<file path="src/rtl/core_pkg.sv">
// Shared definitions for the pipeline hazard/forwarding controller.
//   - forward-select encodings for the EX-stage ALU source muxes
//   - hazard FSM state encoding
//   - shadow pipeline entry structs and a register-match helper
package core_pkg;

    // Width of register indices held in shadow entries; REG_AW must not exceed it.
    localparam int unsigned RIDX_W = 5;
    localparam int unsigned FWD_W  = 2;

    localparam logic [FWD_W-1:0] FWD_RF  = 2'b00;
    localparam logic [FWD_W-1:0] FWD_WB  = 2'b01;
    localparam logic [FWD_W-1:0] FWD_MEM = 2'b10;

    typedef enum logic [1:0] {
        RUN        = 2'd0,
        LOAD_STALL = 2'd1,
        MC_WAIT    = 2'd2
    } hz_state_e;

    // Destination tracking kept for every stage past ID.
    typedef struct packed {
        logic              valid;
        logic [RIDX_W-1:0] rd;
        logic              reg_write;
        logic              mem_read;
    } shadow_t;

    // The EX entry additionally keeps its source indices and the multi-cycle flag.
    typedef struct packed {
        shadow_t           dst;
        logic [RIDX_W-1:0] rs1;
        logic [RIDX_W-1:0] rs2;
        logic              multicycle;
    } ex_entry_t;

    // True when a valid entry targets a non-zero register equal to idx.
    function automatic logic rd_hit(input logic              valid,
                                    input logic [RIDX_W-1:0] rd,
                                    input logic [RIDX_W-1:0] idx);
        return valid && (rd != '0) && (rd == idx);
    endfunction

endpackage

</file>
<file path="src/rtl/fwd_sel.sv">
// Forwarding select for one EX-stage ALU source.
//   src   : register index read by the EX instruction
//   mem   : MEM shadow entry
//   wb    : WB shadow entry
//   sel_c : FWD_MEM / FWD_WB / FWD_RF, combinational
module fwd_sel
    import core_pkg::*;
(
    input  logic [RIDX_W-1:0] src,
    input  shadow_t           mem,
    input  shadow_t           wb,
    output logic [FWD_W-1:0]  sel_c
);

    // Load flags play no part in forwarding.
    logic unused_load_flags;
    assign unused_load_flags = mem.mem_read ^ wb.mem_read;

    // The younger (MEM) producer wins over WB.
    always_comb begin
        sel_c = FWD_RF;
        if (mem.reg_write && rd_hit(mem.valid, mem.rd, src)) begin
            sel_c = FWD_MEM;
        end else if (wb.reg_write && rd_hit(wb.valid, wb.rd, src)) begin
            sel_c = FWD_WB;
        end
    end

endmodule

</file>
<file path="src/rtl/hazard_fwd_ctrl.sv">
// Pipeline hazard controller for the 5-stage core.
// Tracks EX/MEM/WB destinations in shadow entries, drives the EX ALU source
// forward selects, and generates stall/bubble controls for load-use (or RAW)
// hazards and multi-cycle EX operations.
//
// Build option: HAZARD_FWD_EN
//   defined   - forwarding from MEM/WB, only load-use hazards stall
//   undefined - forward selects tied to register file, any EX/MEM RAW stalls
//
// Ports:
//   clk, rst_n                      clock, async active-low reset
//   id_valid, id_rs1/2, id_rs1/2_used, id_rd,
//   id_reg_write, id_mem_read, id_multicycle   ID-stage instruction info
//   flush                           taken branch in EX, kills IF/ID
//   mc_done                         multi-cycle result ready pulse
//   mc_start                        multi-cycle launch pulse
//   pc_write, ifid_write, idex_write  0 = hold the corresponding register
//   idex_bubble, exmem_bubble       insert NOP into ID/EX or EX/MEM
//   forward_a, forward_b            ALU source selects
// Control outputs are combinational from registered state and ID inputs.
module hazard_fwd_ctrl
    import core_pkg::*;
#(
    parameter int unsigned REG_AW = 5
) (
    input  logic              clk,
    input  logic              rst_n,
    input  logic              id_valid,
    input  logic [REG_AW-1:0] id_rs1,
    input  logic [REG_AW-1:0] id_rs2,
    input  logic              id_rs1_used,
    input  logic              id_rs2_used,
    input  logic [REG_AW-1:0] id_rd,
    input  logic              id_reg_write,
    input  logic              id_mem_read,
    input  logic              id_multicycle,
    input  logic              flush,
    input  logic              mc_done,
    output logic              mc_start,
    output logic              pc_write,
    output logic              ifid_write,
    output logic              idex_write,
    output logic              idex_bubble,
    output logic              exmem_bubble,
    output logic [FWD_W-1:0]  forward_a,
    output logic [FWD_W-1:0]  forward_b
);

    hz_state_e         state_q;
    hz_state_e         state_nx;
    ex_entry_t         ex_q;
    shadow_t           mem_q;
    shadow_t           wb_q;
    ex_entry_t         id_entry;
    logic [RIDX_W-1:0] id_src1;
    logic [RIDX_W-1:0] id_src2;
    logic              data_hazard;
    logic              mc_launch;

    assign id_src1 = RIDX_W'(id_rs1);
    assign id_src2 = RIDX_W'(id_rs2);

    // ID payload as it lands in the EX entry.
    always_comb begin
        id_entry               = '0;
        id_entry.dst.valid     = id_valid;
        id_entry.dst.rd        = RIDX_W'(id_rd);
        id_entry.dst.reg_write = id_reg_write;
        id_entry.dst.mem_read  = id_mem_read;
        id_entry.rs1           = id_src1;
        id_entry.rs2           = id_src2;
        id_entry.multicycle    = id_multicycle;
    end

`ifdef HAZARD_FWD_EN
    logic ex_rd_read;

    // Only a load in EX cannot be forwarded in time.
    always_comb begin
        ex_rd_read  = (id_rs1_used && rd_hit(ex_q.dst.valid, ex_q.dst.rd, id_src1)) ||
                      (id_rs2_used && rd_hit(ex_q.dst.valid, ex_q.dst.rd, id_src2));
        data_hazard = id_valid && ex_q.dst.mem_read && ex_rd_read;
    end

    fwd_sel u_fwd_a (
        .src   (ex_q.rs1),
        .mem   (mem_q),
        .wb    (wb_q),
        .sel_c (forward_a)
    );

    fwd_sel u_fwd_b (
        .src   (ex_q.rs2),
        .mem   (mem_q),
        .wb    (wb_q),
        .sel_c (forward_b)
    );
`else
    logic raw_ex;
    logic raw_mem;
    logic unused_fwd_state;

    // Without forwarding, any pending EX/MEM writer of a used source stalls;
    // WB is safe because the register file writes before it is read.
    always_comb begin
        raw_ex  = ex_q.dst.reg_write &&
                  ((id_rs1_used && rd_hit(ex_q.dst.valid, ex_q.dst.rd, id_src1)) ||
                   (id_rs2_used && rd_hit(ex_q.dst.valid, ex_q.dst.rd, id_src2)));
        raw_mem = mem_q.reg_write &&
                  ((id_rs1_used && rd_hit(mem_q.valid, mem_q.rd, id_src1)) ||
                   (id_rs2_used && rd_hit(mem_q.valid, mem_q.rd, id_src2)));
        data_hazard = id_valid && (raw_ex || raw_mem);
    end

    assign forward_a        = FWD_RF;
    assign forward_b        = FWD_RF;
    assign unused_fwd_state = ^{ex_q.rs1, ex_q.rs2, mem_q.mem_read, wb_q};
`endif

    // A multi-cycle op launches on its first EX cycle; in MC_WAIT it is already running.
    assign mc_launch = (state_q != MC_WAIT) && ex_q.dst.valid && ex_q.multicycle;

    // Hazard FSM state register.
    always_ff @(posedge clk or negedge rst_n) begin
        if (!rst_n) begin
            state_q <= RUN;
        end else begin
            state_q <= state_nx;
        end
    end

    // Next state and stall/bubble controls. LOAD_STALL marks the cycle after a
    // bubble and evaluates hazards exactly like RUN so back-to-back cases still stall.
    always_comb begin
        state_nx     = state_q;
        mc_start     = 1'b0;
        pc_write     = 1'b1;
        ifid_write   = 1'b1;
        idex_write   = 1'b1;
        idex_bubble  = 1'b0;
        exmem_bubble = 1'b0;
        unique case (state_q)
            RUN, LOAD_STALL: begin
                state_nx = RUN;
                if (mc_launch) begin
                    // Launch cycle already counts as a stall cycle.
                    mc_start     = 1'b1;
                    pc_write     = 1'b0;
                    ifid_write   = 1'b0;
                    idex_write   = 1'b0;
                    exmem_bubble = 1'b1;
                    state_nx     = MC_WAIT;
                end else if (flush) begin
                    // Killed ID instruction cannot cause a stall.
                    idex_bubble = 1'b1;
                end else if (data_hazard) begin
                    pc_write    = 1'b0;
                    ifid_write  = 1'b0;
                    idex_bubble = 1'b1;
                    state_nx    = LOAD_STALL;
                end
            end
            MC_WAIT: begin
                if (mc_done) begin
                    state_nx = RUN;
                end else begin
                    pc_write     = 1'b0;
                    ifid_write   = 1'b0;
                    idex_write   = 1'b0;
                    exmem_bubble = 1'b1;
                end
            end
            default: state_nx = RUN;
        endcase
    end

    // Shadow entries; a bubble only clears valid, the rest of the payload still moves.
    always_ff @(posedge clk or negedge rst_n) begin
        if (!rst_n) begin
            ex_q  <= '0;
            mem_q <= '0;
            wb_q  <= '0;
        end else begin
            wb_q  <= mem_q;
            mem_q <= ex_q.dst;
            if (exmem_bubble) begin
                mem_q.valid <= 1'b0;
            end
            if (idex_write) begin
                ex_q <= id_entry;
                if (idex_bubble) begin
                    ex_q.dst.valid <= 1'b0;
                end
            end
        end
    end

endmodule

</file>
<file path="config.mk">
export PLATFORM = asap7
export DESIGN_NAME = hazard_fwd_ctrl
export DESIGN_NICKNAME = d
export VERILOG_FILES = /design/src/rtl/core_pkg.sv /design/src/rtl/fwd_sel.sv /design/src/rtl/hazard_fwd_ctrl.sv
export SDC_FILE = /design/constraint.sdc
export NUM_CORES = 1
export LEC_CHECK = 0
export BUFFER_PORTS_ARGS = -buffer_cell BUFx4_ASAP7_75t_R
export CORE_UTILIZATION = 47
export CORNER = BC
export CTS_CLUSTER_SIZE = 28
export DETAILED_ROUTE_END_ITERATION = 8
export GPL_ROUTABILITY_DRIVEN = 0
export GPL_TIMING_DRIVEN = 0
export PLACE_DENSITY = 0.85
export SKIP_CTS_REPAIR_TIMING = 1
export SYNTH_ARGS = -nofsm -noshare
export SYNTH_HDL_FRONTEND = slang
export SYNTH_SLANG_ARGS = --single-unit
</file>
<file path="constraint.sdc">
# times in ps, capacitances in fF
create_clock -name clk -period 262 [get_ports clk]
set_input_delay 78.6 -clock clk [delete_from_list [all_inputs] [get_ports clk]]
set_output_delay 78.6 -clock clk [all_outputs]
set_load 5 [all_outputs]
</file>
==> results.sh, run 1 <==
export IMPL_place_detailed_hpwl_um=244
export IMPL_transition_time_at_the_pin_with_the_least_slew_margin_ps=40.7
export IMPL_outcome="finished, violations left"
export IMPL_clk_latency_ps=32
export IMPL_timing_critical_path_slowest_stage_cell="AO32x1"
export IMPL_worst_reg2reg_path_depth=6
export IMPL_worst_setup_slack_after_layout_ps=-58.8
export IMPL_critPathArrivalTime_ps=242
export IMPL_via_count_of_the_first_global_routing_pass=1094
export IMPL_timing_critical_path_required_ps=183
export IMPL_final_hold_worst_slack_ps=34.8
export IMPL_grt_remaining_overflow=0
export IMPL_post_drt_wl_per_cell_um=1.48
export IMPL_buffer_ports_inserted=29
export IMPL_postSynthAreaPerCell_um2=0.146
export IMPL_layout_drive_gt1_share_pct=47.5
export IMPL_grt_first_pass_wirelength_um=469
export IMPL_synth_ff_latch_count=17
export IMPL_cts_sinks=17
export IMPL_achievable_frequency_mhz=3120
export IMPL_cts_buffers_inserted=3
export IMPL_min_to="mem_q[1]"
export IMPL_max_cap_violations=0
export IMPL_number_of_endpoints_failing_setup_at_the_final_stage=3
export IMPL_part_of_the_yosys_area_used_for_sequential_elements_pct=42.6
export IMPL_nets=188
export IMPL_maximum_fanout_count_along_the_critical_path=2
export IMPL_die_area_um2=58.9
export IMPL_starting_utilization_of_the_core_area_pct=49.9
export IMPL_ios=35
export IMPL_yosys_warnings=1
export IMPL_die_width_um=7.67
export IMPL_finalClockSkew_ps=2.48
export IMPL_final_cell_mix="25 x BUFx4, 17 x DFFASRHQNx1, 17 x TIEHIx1"
export IMPL_drtIter0Drc=5
export IMPL_clock_tree_htree_level_count=1
export IMPL_regToRegEndpoint="state_q[0]"
export IMPL_timing_worst_setup_path_type="in -> out"
export IMPL_n_antenna_cell=0
export IMPL_rsz_0062_raised_after_global_routing="true"
export IMPL_clock_tree_from_tritoncts="done"
export IMPL_cts_root_to_sink_buffers=2
export IMPL_timing_hold_worst_start="ex_q[12]"
export IMPL_irDropWorstVdd_mv=13.9
export IMPL_flow_area_growth_from_synthesis_pct=39.3
export IMPL_post_route_drc_count=0
export IMPL_synth_largest_type_area_fraction_pct=42.6
export IMPL_leakagePower_uw=0.0113
export IMPL_timing_final_crit_share_pct=122
export IMPL_grt_start_max_net_pins=18
export IMPL_drt_first_pass_iters=2
export IMPL_synth_cell_types=25
export IMPL_die_height_um=7.67
export IMPL_critical_path_max_stage_delay_ps=27
export IMPL_worstSetupEndpointType="output pin"
export IMPL_detailroute_via_count=1130
export IMPL_vias_per_cell=5.59
export IMPL_cts_root_buf="BUFx2"
export IMPL_synth_top_cell_by_area="DFFASRHQNx1"
export IMPL_worst_r2r_setup_slack_ps=66
export IMPL_std_cell_rows=20
export IMPL_drt_antenna_violating_nets=0
export IMPL_filler_cell_count_in_the_final_layout=160
export IMPL_postRouteWirelength_um=299
export IMPL_crit_reg2reg_launch="ex_q[16]"
export IMPL_syn_inst=104
export IMPL_crit_path_start_kind="input pin"
export IMPL_finalHoldViolations=0
export IMPL_violations="negative setup slack"
export IMPL_post_layout_total_power_uw=653
export IMPL_ys_top_cells_by_area="DFFASRHQNx1 43%, XOR2x2 11%, AO21x1 5.2%"
export IMPL_timing_max_transition_violations_final=0
export IMPL_hold_path_cell_count=1
export IMPL_syn_area_um2=15.1
export IMPL_crit_chain="BUFx4, XOR2x1, AND5x1, OA211x2, AO21x1, AO32x1, OAI21x1, BUFx3, BUFx6f"
export IMPL_holdCritPathClass="reg -> reg"
export IMPL_min_period_ps=321
export IMPL_grt_usage_pct=6.27
export IMPL_power_per_cell_area_nw_per_um2=31000
export IMPL_timing_slew_headroom_pct=87.3
export IMPL_commonest_non_fill_non_tap_cell_in_the_layout="BUFx4"
export IMPL_core_area_um2=30.3
export IMPL_clk_transition_reported_paths_ps=21
## area by class of cell
type,instances,area (µm²),share of cell area [%]
multi-input combinational,65,7.45,35.3
tie,21,0.919,4.36
sequential,17,6.44,30.6
timing repair buffer,35,3.57,16.9
clock buffer,4,0.292,1.38
inverter,13,0.642,3.04
tap,40,1.17,5.53
buffer,7,0.598,2.84
## cells by family after synthesis
kind of cell,count (synthesis),synth area share (%)
buffers and inverters,20,7.61
AND/OR/NAND/NOR,26,15.9
XOR/XNOR,13,14.1
AO/OA/AOI/OAI,26,19.3
other,2,0.578
flip-flops,17,42.6
## per-stage QoR
step / instance area [µm²] / std cells / utilization (%) / setup TNS, ps / setup WS (ps)
floorplan: 16.0 / 123 / - / -67.3 / -37.1
global placement: 20.1 / 192 / 66.3 / -177 / -62.7
detailed placement: 20.1 / 192 / 66.3 / -183 / -64.5
CTS: 20.4 / 196 / 67.3 / -201 / -66.2
global route: 21.1 / 202 / 69.5 / -177 / -62.1
finish: 21.1 / 202 / 69.5 / -167 / -58.8
## flip-flops by register name, summed over array words and instances, names as in the netlist
register  flops
ex_q          8
mem_q         7
state_q       2
## critical path, delay by kind of cell
| family | cells | cell delay [ps] |
|---|---|---|
| buffers and inverters | 3 | 45 |
| AND/OR/NAND/NOR | 1 | 17 |
| XOR/XNOR | 1 | 17 |
| AO/OA/AOI/OAI | 4 | 83 |
## per-layer routing
| metal | wire [µm] | vias to the layer above | track usage [%] |
|---|---|---|---|
| M4 | 25 | 19 | 2.05 |
| M3 | 152 | 68 | 13.1 |
| M1 | - | 446 | - |
| M6 | 0 | 0 | 0 |
| M2 | 107 | 597 | 13.0 |
| M5 | 13 | 0 | 2.38 |
| M7 | 0 | - | 0 |
## cells in the mapped netlist
library cell and number:
DFFASRHQNx1 17, XOR2x2 10, AO21x1 9, AND3x1 8
INVx1 8, BUFx2 7, AND2x2 6, INVx2 5
OA21x2 4, AND5x1 3, AO32x1 3, NAND2x1 3
OAI21x1 3, XOR2x1 3, AND4x1 2, AOI22x1 2
OA211x2 2, OR2x2 2, AOI211x1 1, NOR2x1 1
OA222x2 1, OA22x2 1, OR4x1 1, TIEHIx1 1
TIELOx1 1
## report_power, final
part / internal [µW] / total, µW / switching [µW]
clock network: 20.4 / 49.1 / 28.7
registers: 164 / 221 / 57.2
logic: 219 / 383 / 164
total: 403 / 653 / 250
## how the worst max path moves through the flow
stage              start       end  depth (start not counted)
4_1_cts         ex_q[15]  pc_write                          8
2_1_floorplan  id_rs1[3]  pc_write                          7
6_report       id_rs1[2]  pc_write                          9
3_5_place_dp   id_rs1[3]  pc_write                          9
5_1_grt        id_rs1[0]  pc_write                          9
3_3_place_gp   id_rs1[3]  pc_write                          9
No activity file was read; power rests on OpenSTA's default activity.
==> run 2, diff against run 1 <==
- CAP_MARGIN: default -> 40
- MAX_ROUTING_LAYER: default -> M5
==> run 2 against run 1 <==
The run still ends with negative setup slack unresolved. Clock power about the same. Largest cell class unchanged. Sequential share of layout area did not move. First-iteration DRC count up 60%. Largest power group unchanged. Count of clock-buffer cells in the layout is the same. Die area stayed put. Flip-flop and latch count unchanged. Power hardly changed. Highest routed layer unchanged. Combinational power is essentially flat.
==> results.sh, run 2 (synthesis results as in run 1) <==
export IMPL_commonest_non_fill_non_tap_cell_in_the_layout="BUFx4"
export IMPL_postRouteWirelength_um=298
export IMPL_largest_register_ffs=8
export IMPL_timing_final_crit_share_pct=122
export IMPL_timing_critical_path_slowest_stage_cell="AO32x1"
export IMPL_m2_length_um=110
export IMPL_die_width_um=7.67
export IMPL_post_route_drc_count=0
export IMPL_violations="negative setup slack"
export IMPL_timing_max_transition_violations_final=0
export IMPL_detailroute_via_count=1113
export IMPL_starting_utilization_of_the_core_area_pct=49.9
export IMPL_finalClockSkew_ps=2.37
export IMPL_hold_path_cell_count=1
export IMPL_holdCritPathClass="reg -> reg"
export IMPL_timing_hold_worst_start="ex_q[12]"
export IMPL_layout_drive_gt1_share_pct=47.5
export IMPL_flow_area_growth_from_synthesis_pct=39.3
export IMPL_number_of_endpoints_failing_setup_at_the_final_stage=3
export IMPL_via_count_of_the_first_global_routing_pass=1084
export IMPL_crit_reg2reg_launch="ex_q[16]"
export IMPL_finalHoldViolations=0
export IMPL_die_height_um=7.67
export IMPL_critical_path_max_stage_delay_ps=27
export IMPL_std_cell_rows=20
export IMPL_detailroute_wirelength_m3_um=155
export IMPL_power_per_cell_area_nw_per_um2=31000
export IMPL_ios=35
export IMPL_final_core_util_pct=69.5
export IMPL_post_drt_wl_per_cell_um=1.48
export IMPL_min_period_ps=321
export IMPL_clock_tree_htree_level_count=1
export IMPL_dr_wl_m4_um=19
export IMPL_inst_count_dp=192
export IMPL_grt_usage_pct=8.19
export IMPL_power_switching_share_pct=38.3
export IMPL_place_detailed_hpwl_um=244
export IMPL_timing_worst_setup_path_type="in -> out"
export IMPL_worst_setup_slack_after_layout_ps=-58.5
export IMPL_leakagePower_uw=0.0113
export IMPL_clock_tree_from_tritoncts="done"
export IMPL_clk_latency_ps=32
export IMPL_grt_first_pass_wirelength_um=473
export IMPL_combinationalPowerShare_pct=58.6
export IMPL_intPower_uw=403
export IMPL_final_cell_mix="25 x BUFx4, 17 x DFFASRHQNx1, 17 x TIEHIx1"
export IMPL_crit_path_start_kind="input pin"
export IMPL_regToRegEndpoint="state_q[0]"
export IMPL_timing_slew_headroom_pct=87.3
export IMPL_grt_start_max_net_pins=18
export IMPL_buffer_ports_inserted=29
export IMPL_regMostFlops="ex_q"
export IMPL_transition_time_at_the_pin_with_the_least_slew_margin_ps=40.6
export IMPL_cts_root_to_sink_buffers=2
export IMPL_biggestRegsByFlops="ex_q (8), mem_q (7), state_q (2)"
export IMPL_p_sw_uw=250
export IMPL_cts_root_buf="BUFx2"
export IMPL_drtIter0Drc=8
export IMPL_cts_sinks=17
export IMPL_min_to="mem_q[1]"
export IMPL_power_sequential_fraction_pct=33.8
export IMPL_drt_antenna_violating_nets=0
export IMPL_filler_cell_count_in_the_final_layout=160
export IMPL_grt_remaining_overflow=0
export IMPL_timing_critical_path_required_ps=183
export IMPL_nets=188
export IMPL_core_area_um2=30.3
export IMPL_finalNonFillerCells=202
export IMPL_die_area_um2=58.9
export IMPL_vias_per_cell=5.51
export IMPL_outcome="finished, violations left"
export IMPL_cts_buffers_inserted=3
export IMPL_crit_chain="BUFx4, XOR2x1, AND5x1, OA211x2, AO21x1, AO32x1, OAI21x1, BUFx3, BUFx6f"
export IMPL_worst_r2r_setup_slack_ps=66
export IMPL_rsz_0062_raised_after_global_routing="true"
export IMPL_n_antenna_cell=0
export IMPL_maximum_fanout_count_along_the_critical_path=2
export IMPL_drt_first_pass_iters=2
export IMPL_worst_reg2reg_path_depth=6
export IMPL_irDropWorstVdd_mv=13.9
export IMPL_share_clk_of_total_power_pct=7.5
export IMPL_critPathArrivalTime_ps=242
export IMPL_clk_transition_reported_paths_ps=21
export IMPL_worstSetupEndpointType="output pin"
export IMPL_achievable_frequency_mhz=3120
export IMPL_max_cap_violations=0
==> run 2: cell counts in the layout (fill, tap and decap cells not counted) <==
No cell type changed its count.
==> run 2: worst max path at each step <==
stage,start,endpoint,slack (ps)
4_1_cts,ex_q[15],pc_write,-66
3_5_place_dp,id_rs1[3],pc_write,-65
2_1_floorplan,id_rs1[3],pc_write,-37
5_1_grt,id_rs1[0],pc_write,-62
6_report,id_rs1[2],pc_write,-59
3_3_place_gp,id_rs1[3],pc_write,-63
==> run 2: power by group through the flow <==
stage | combinational (µW) | sequential [µW] | clock (µW)
after floorplan | 266 | 218 | 0
after global placement | 332 | 225 | 0
after detailed placement | 337 | 226 | 0
after CTS | 338 | 223 | 50.0
after global routing | 396 | 224 | 52.4
final | 383 | 221 | 49.1
==> run 2: layer usage <==
metal  GRT usage (%)  share of wire, %  vias to the layer above
M1                 -                 -                      446
M6                 -                 0                        0
M4              1.27               6.4                       19
M5              2.16               3.7                        0
M7                 -                 0                        -
M3              13.3                52                       65
M2              13.7                37                      583
==> run 2: cell type report <==
type / count / area, µm² / area share (%)
multi-input combinational: 65 / 7.45 / 35.3
sequential: 17 / 6.44 / 30.6
timing repair buffer: 35 / 3.57 / 16.9
tap: 40 / 1.17 / 5.53
tie: 21 / 0.919 / 4.36
inverter: 13 / 0.642 / 3.04
buffer: 7 / 0.598 / 2.84
clock buffer: 4 / 0.292 / 1.38
==> run 2: stage by stage <==
stage | setup slack, ps | cell area (µm²) | TNS [ps] | power, µW | hold WS (ps)
floorplan | -37.1 | 16.0 | -67.3 | 484 | 33.4
global placement | -62.7 | 20.1 | -177 | 556 | 34.5
detailed placement | -64.5 | 20.1 | -183 | 563 | 34.5
CTS | -66.3 | 20.4 | -201 | 611 | 34.5
global route | -62.1 | 21.1 | -177 | 672 | 35.4
finish | -58.5 | 21.1 | -166 | 653 | 34.7
==> run 2: worst max-delay path: cells and delay by family <==
family	cells	cell delay (ps)
XOR/XNOR	1	17
AO/OA/AOI/OAI	4	83
buffers and inverters	3	45
AND/OR/NAND/NOR	1	17
==> run 3, diff against run 2 <==
- CORE_ASPECT_RATIO: default -> 1.4
- CORE_UTILIZATION: 47 -> 48
- CTS_BUF_LIST: default -> BUFx4_ASAP7_75t_R BUFx8_ASAP7_75t_R
- PLACE_DENSITY: 0.85 -> 0.86
==> run 3 against run 2 <==
Sequential power barely moved. The flow still finishes with violations (negative setup slack). Combinational power barely moved. Clock power rose by 32%. Wire length rose by 1.3%.
==> results.sh, run 3 (synthesis results as in run 1) <==
export IMPL_rsz_0062_raised_after_global_routing="true"
export IMPL_die_height_um=8.64
export IMPL_register_cell_area_after_layout_um2=6.44
export IMPL_worst_r2r_setup_slack_ps=71
export IMPL_hold_path_cell_count=1
export IMPL_commonest_non_fill_non_tap_cell_in_the_layout="BUFx4"
export IMPL_grt_usage_pct=8.47
export IMPL_finalClockSkew_ps=1.82
export IMPL_leakagePower_uw=0.0115
export IMPL_maximum_fanout_count_along_the_critical_path=3
export IMPL_clock_tree_htree_level_count=1
export IMPL_outcome="finished, violations left"
export IMPL_violations="negative setup slack"
export IMPL_min_to="mem_q[1]"
export IMPL_min_period_ps=321
export IMPL_drt_antenna_violating_nets=0
export IMPL_timing_slew_headroom_pct=87.3
export IMPL_grt_first_pass_wirelength_um=491
export IMPL_worst_setup_slack_after_layout_ps=-59.0
export IMPL_cts_sinks=17
export IMPL_drt_first_pass_iters=3
export IMPL_power_per_cell_area_nw_per_um2=31300
export IMPL_cts_root_to_sink_buffers=2
export IMPL_achievable_frequency_mhz=3110
export IMPL_regMostFlops="ex_q"
export IMPL_ios=35
export IMPL_power_sequential_fraction_pct=33.2
export IMPL_grt_util_m2_pct=12.5
export IMPL_core_area_um2=30.4
export IMPL_via_count_of_the_first_global_routing_pass=1154
export IMPL_drtIter0Drc=23
export IMPL_crit_reg2reg_launch="ex_q[16]"
export IMPL_number_of_endpoints_failing_setup_at_the_final_stage=3
export IMPL_die_width_um=6.75
export IMPL_timing_final_crit_share_pct=123
export IMPL_flow_area_growth_from_synthesis_pct=41.6
export IMPL_power_switching_share_pct=37.1
export IMPL_crit_path_start_kind="input pin"
export IMPL_detailroute_via_count=1144
export IMPL_vias_per_cell=5.45
export IMPL_critPathArrivalTime_ps=242
export IMPL_buffer_ports_inserted=29
export IMPL_share_clk_of_total_power_pct=9.7
export IMPL_multi_input_area_um2=7.45
export IMPL_timing_hold_worst_start="ex_q[12]"
export IMPL_largest_register_ffs=8
export IMPL_post_layout_total_power_uw=671
export IMPL_die_area_um2=58.3
export IMPL_clk_transition_reported_paths_ps=14
export IMPL_layout_drive_gt1_share_pct=47.5
export IMPL_post_route_drc_count=0
export IMPL_starting_utilization_of_the_core_area_pct=49.7
export IMPL_grt_remaining_overflow=0
export IMPL_max_cap_violations=0
export IMPL_post_drt_wl_per_cell_um=1.44
export IMPL_cts_buffers_inserted=3
export IMPL_finalHoldViolations=0
export IMPL_clk_latency_ps=37
export IMPL_filler_cell_count_in_the_final_layout=158
export IMPL_biggestRegsByFlops="ex_q (8), mem_q (7), state_q (2)"
export IMPL_nets=188
export IMPL_irDropWorstVdd_mv=8.49
export IMPL_postRouteWirelength_um=302
export IMPL_final_cell_mix="31 x BUFx4, 17 x DFFASRHQNx1, 17 x TIEHIx1"
export IMPL_p_sw_uw=249
export IMPL_timing_critical_path_required_ps=183
export IMPL_combinationalPowerShare_pct=57.1
export IMPL_place_worst_setup_slack_ps=-64.7
export IMPL_regToRegEndpoint="state_q[0]"
export IMPL_grt_m3_usage_pct=14.8
export IMPL_worst_reg2reg_path_depth=6
export IMPL_intPower_uw=422
export IMPL_n_antenna_cell=0
export IMPL_layer_carrying_the_most_global_route_usage="M3"
export IMPL_gr_usage_m4_pct=1.28
export IMPL_cts_root_buf="BUFx4"
export IMPL_holdCritPathClass="reg -> reg"
export IMPL_final_core_util_pct=70.4
export IMPL_place_detailed_hpwl_um=254
export IMPL_clock_tree_from_tritoncts="done"
export IMPL_grt_start_max_net_pins=18
export IMPL_transition_time_at_the_pin_with_the_least_slew_margin_ps=40.7
export IMPL_timing_worst_setup_path_type="in -> out"
export IMPL_worstSetupEndpointType="output pin"
export IMPL_std_cell_rows=24
export IMPL_timing_max_transition_violations_final=0
[run 3: changes by cell type in the layout (fill, tap and decap cells not counted)]
cell	change
BUFx4f	-3
BUFx2	-4
BUFx4	+6
BUFx6f	+1
[run 3: power groups by stage]
stage | sequential, µW | combinational [µW] | clock [µW]
after floorplan | 218 | 266 | 0
after global placement | 223 | 332 | 0
after detailed placement | 225 | 338 | 0
after CTS | 222 | 338 | 65.4
after global routing | 225 | 397 | 68.1
final | 222 | 383 | 65.0
[run 3: metrics by stage]
stage,setup TNS (ps),instances,area [µm²],hold slack (ps)
after global placement,-176,200,20.3,34.2
final,-166,210,21.4,35.2
after CTS,-204,204,20.7,35.0
after global routing,-179,210,21.4,36.9
after detailed placement,-183,200,20.3,34.6
after floorplan,-67.3,123,16.0,33.4
[run 3: worst max path at each step]
stage | slack (ps) | from | end
2_1_floorplan | -37 | id_rs1[3] | pc_write
3_5_place_dp | -65 | id_rs1[3] | pc_write
6_report | -59 | id_rs1[1] | pc_write
5_1_grt | -63 | ex_q[16] | pc_write
4_1_cts | -66 | ex_q[15] | pc_write
3_3_place_gp | -62 | id_rs1[3] | pc_write
[run 3: layer usage]
metal / up-vias / wire length (µm)
M1: 444 / -
M7: - / 0
M5: 0 / 16
M6: 0 / 0
M3: 62 / 174
M2: 616 / 89
M4: 22 / 22
[run 3: worst max-delay path, stage by stage]
cell and delay [ps]:
BUFx4 18, XOR2x1 18, AND5x1 18, OA211x2 25
AO21x1 17, AO32x1 26, OAI21x1 12, BUFx3 15
BUFx6f 13
[run 3: cell type report]
cell class	instances	area share, %
tie	21	4.29
timing repair buffer	35	16.7
clock buffer	4	1.90
buffer	7	2.79
sequential	17	30.1
multi-input combinational	65	34.8
inverter	13	2.99
tap	48	6.53
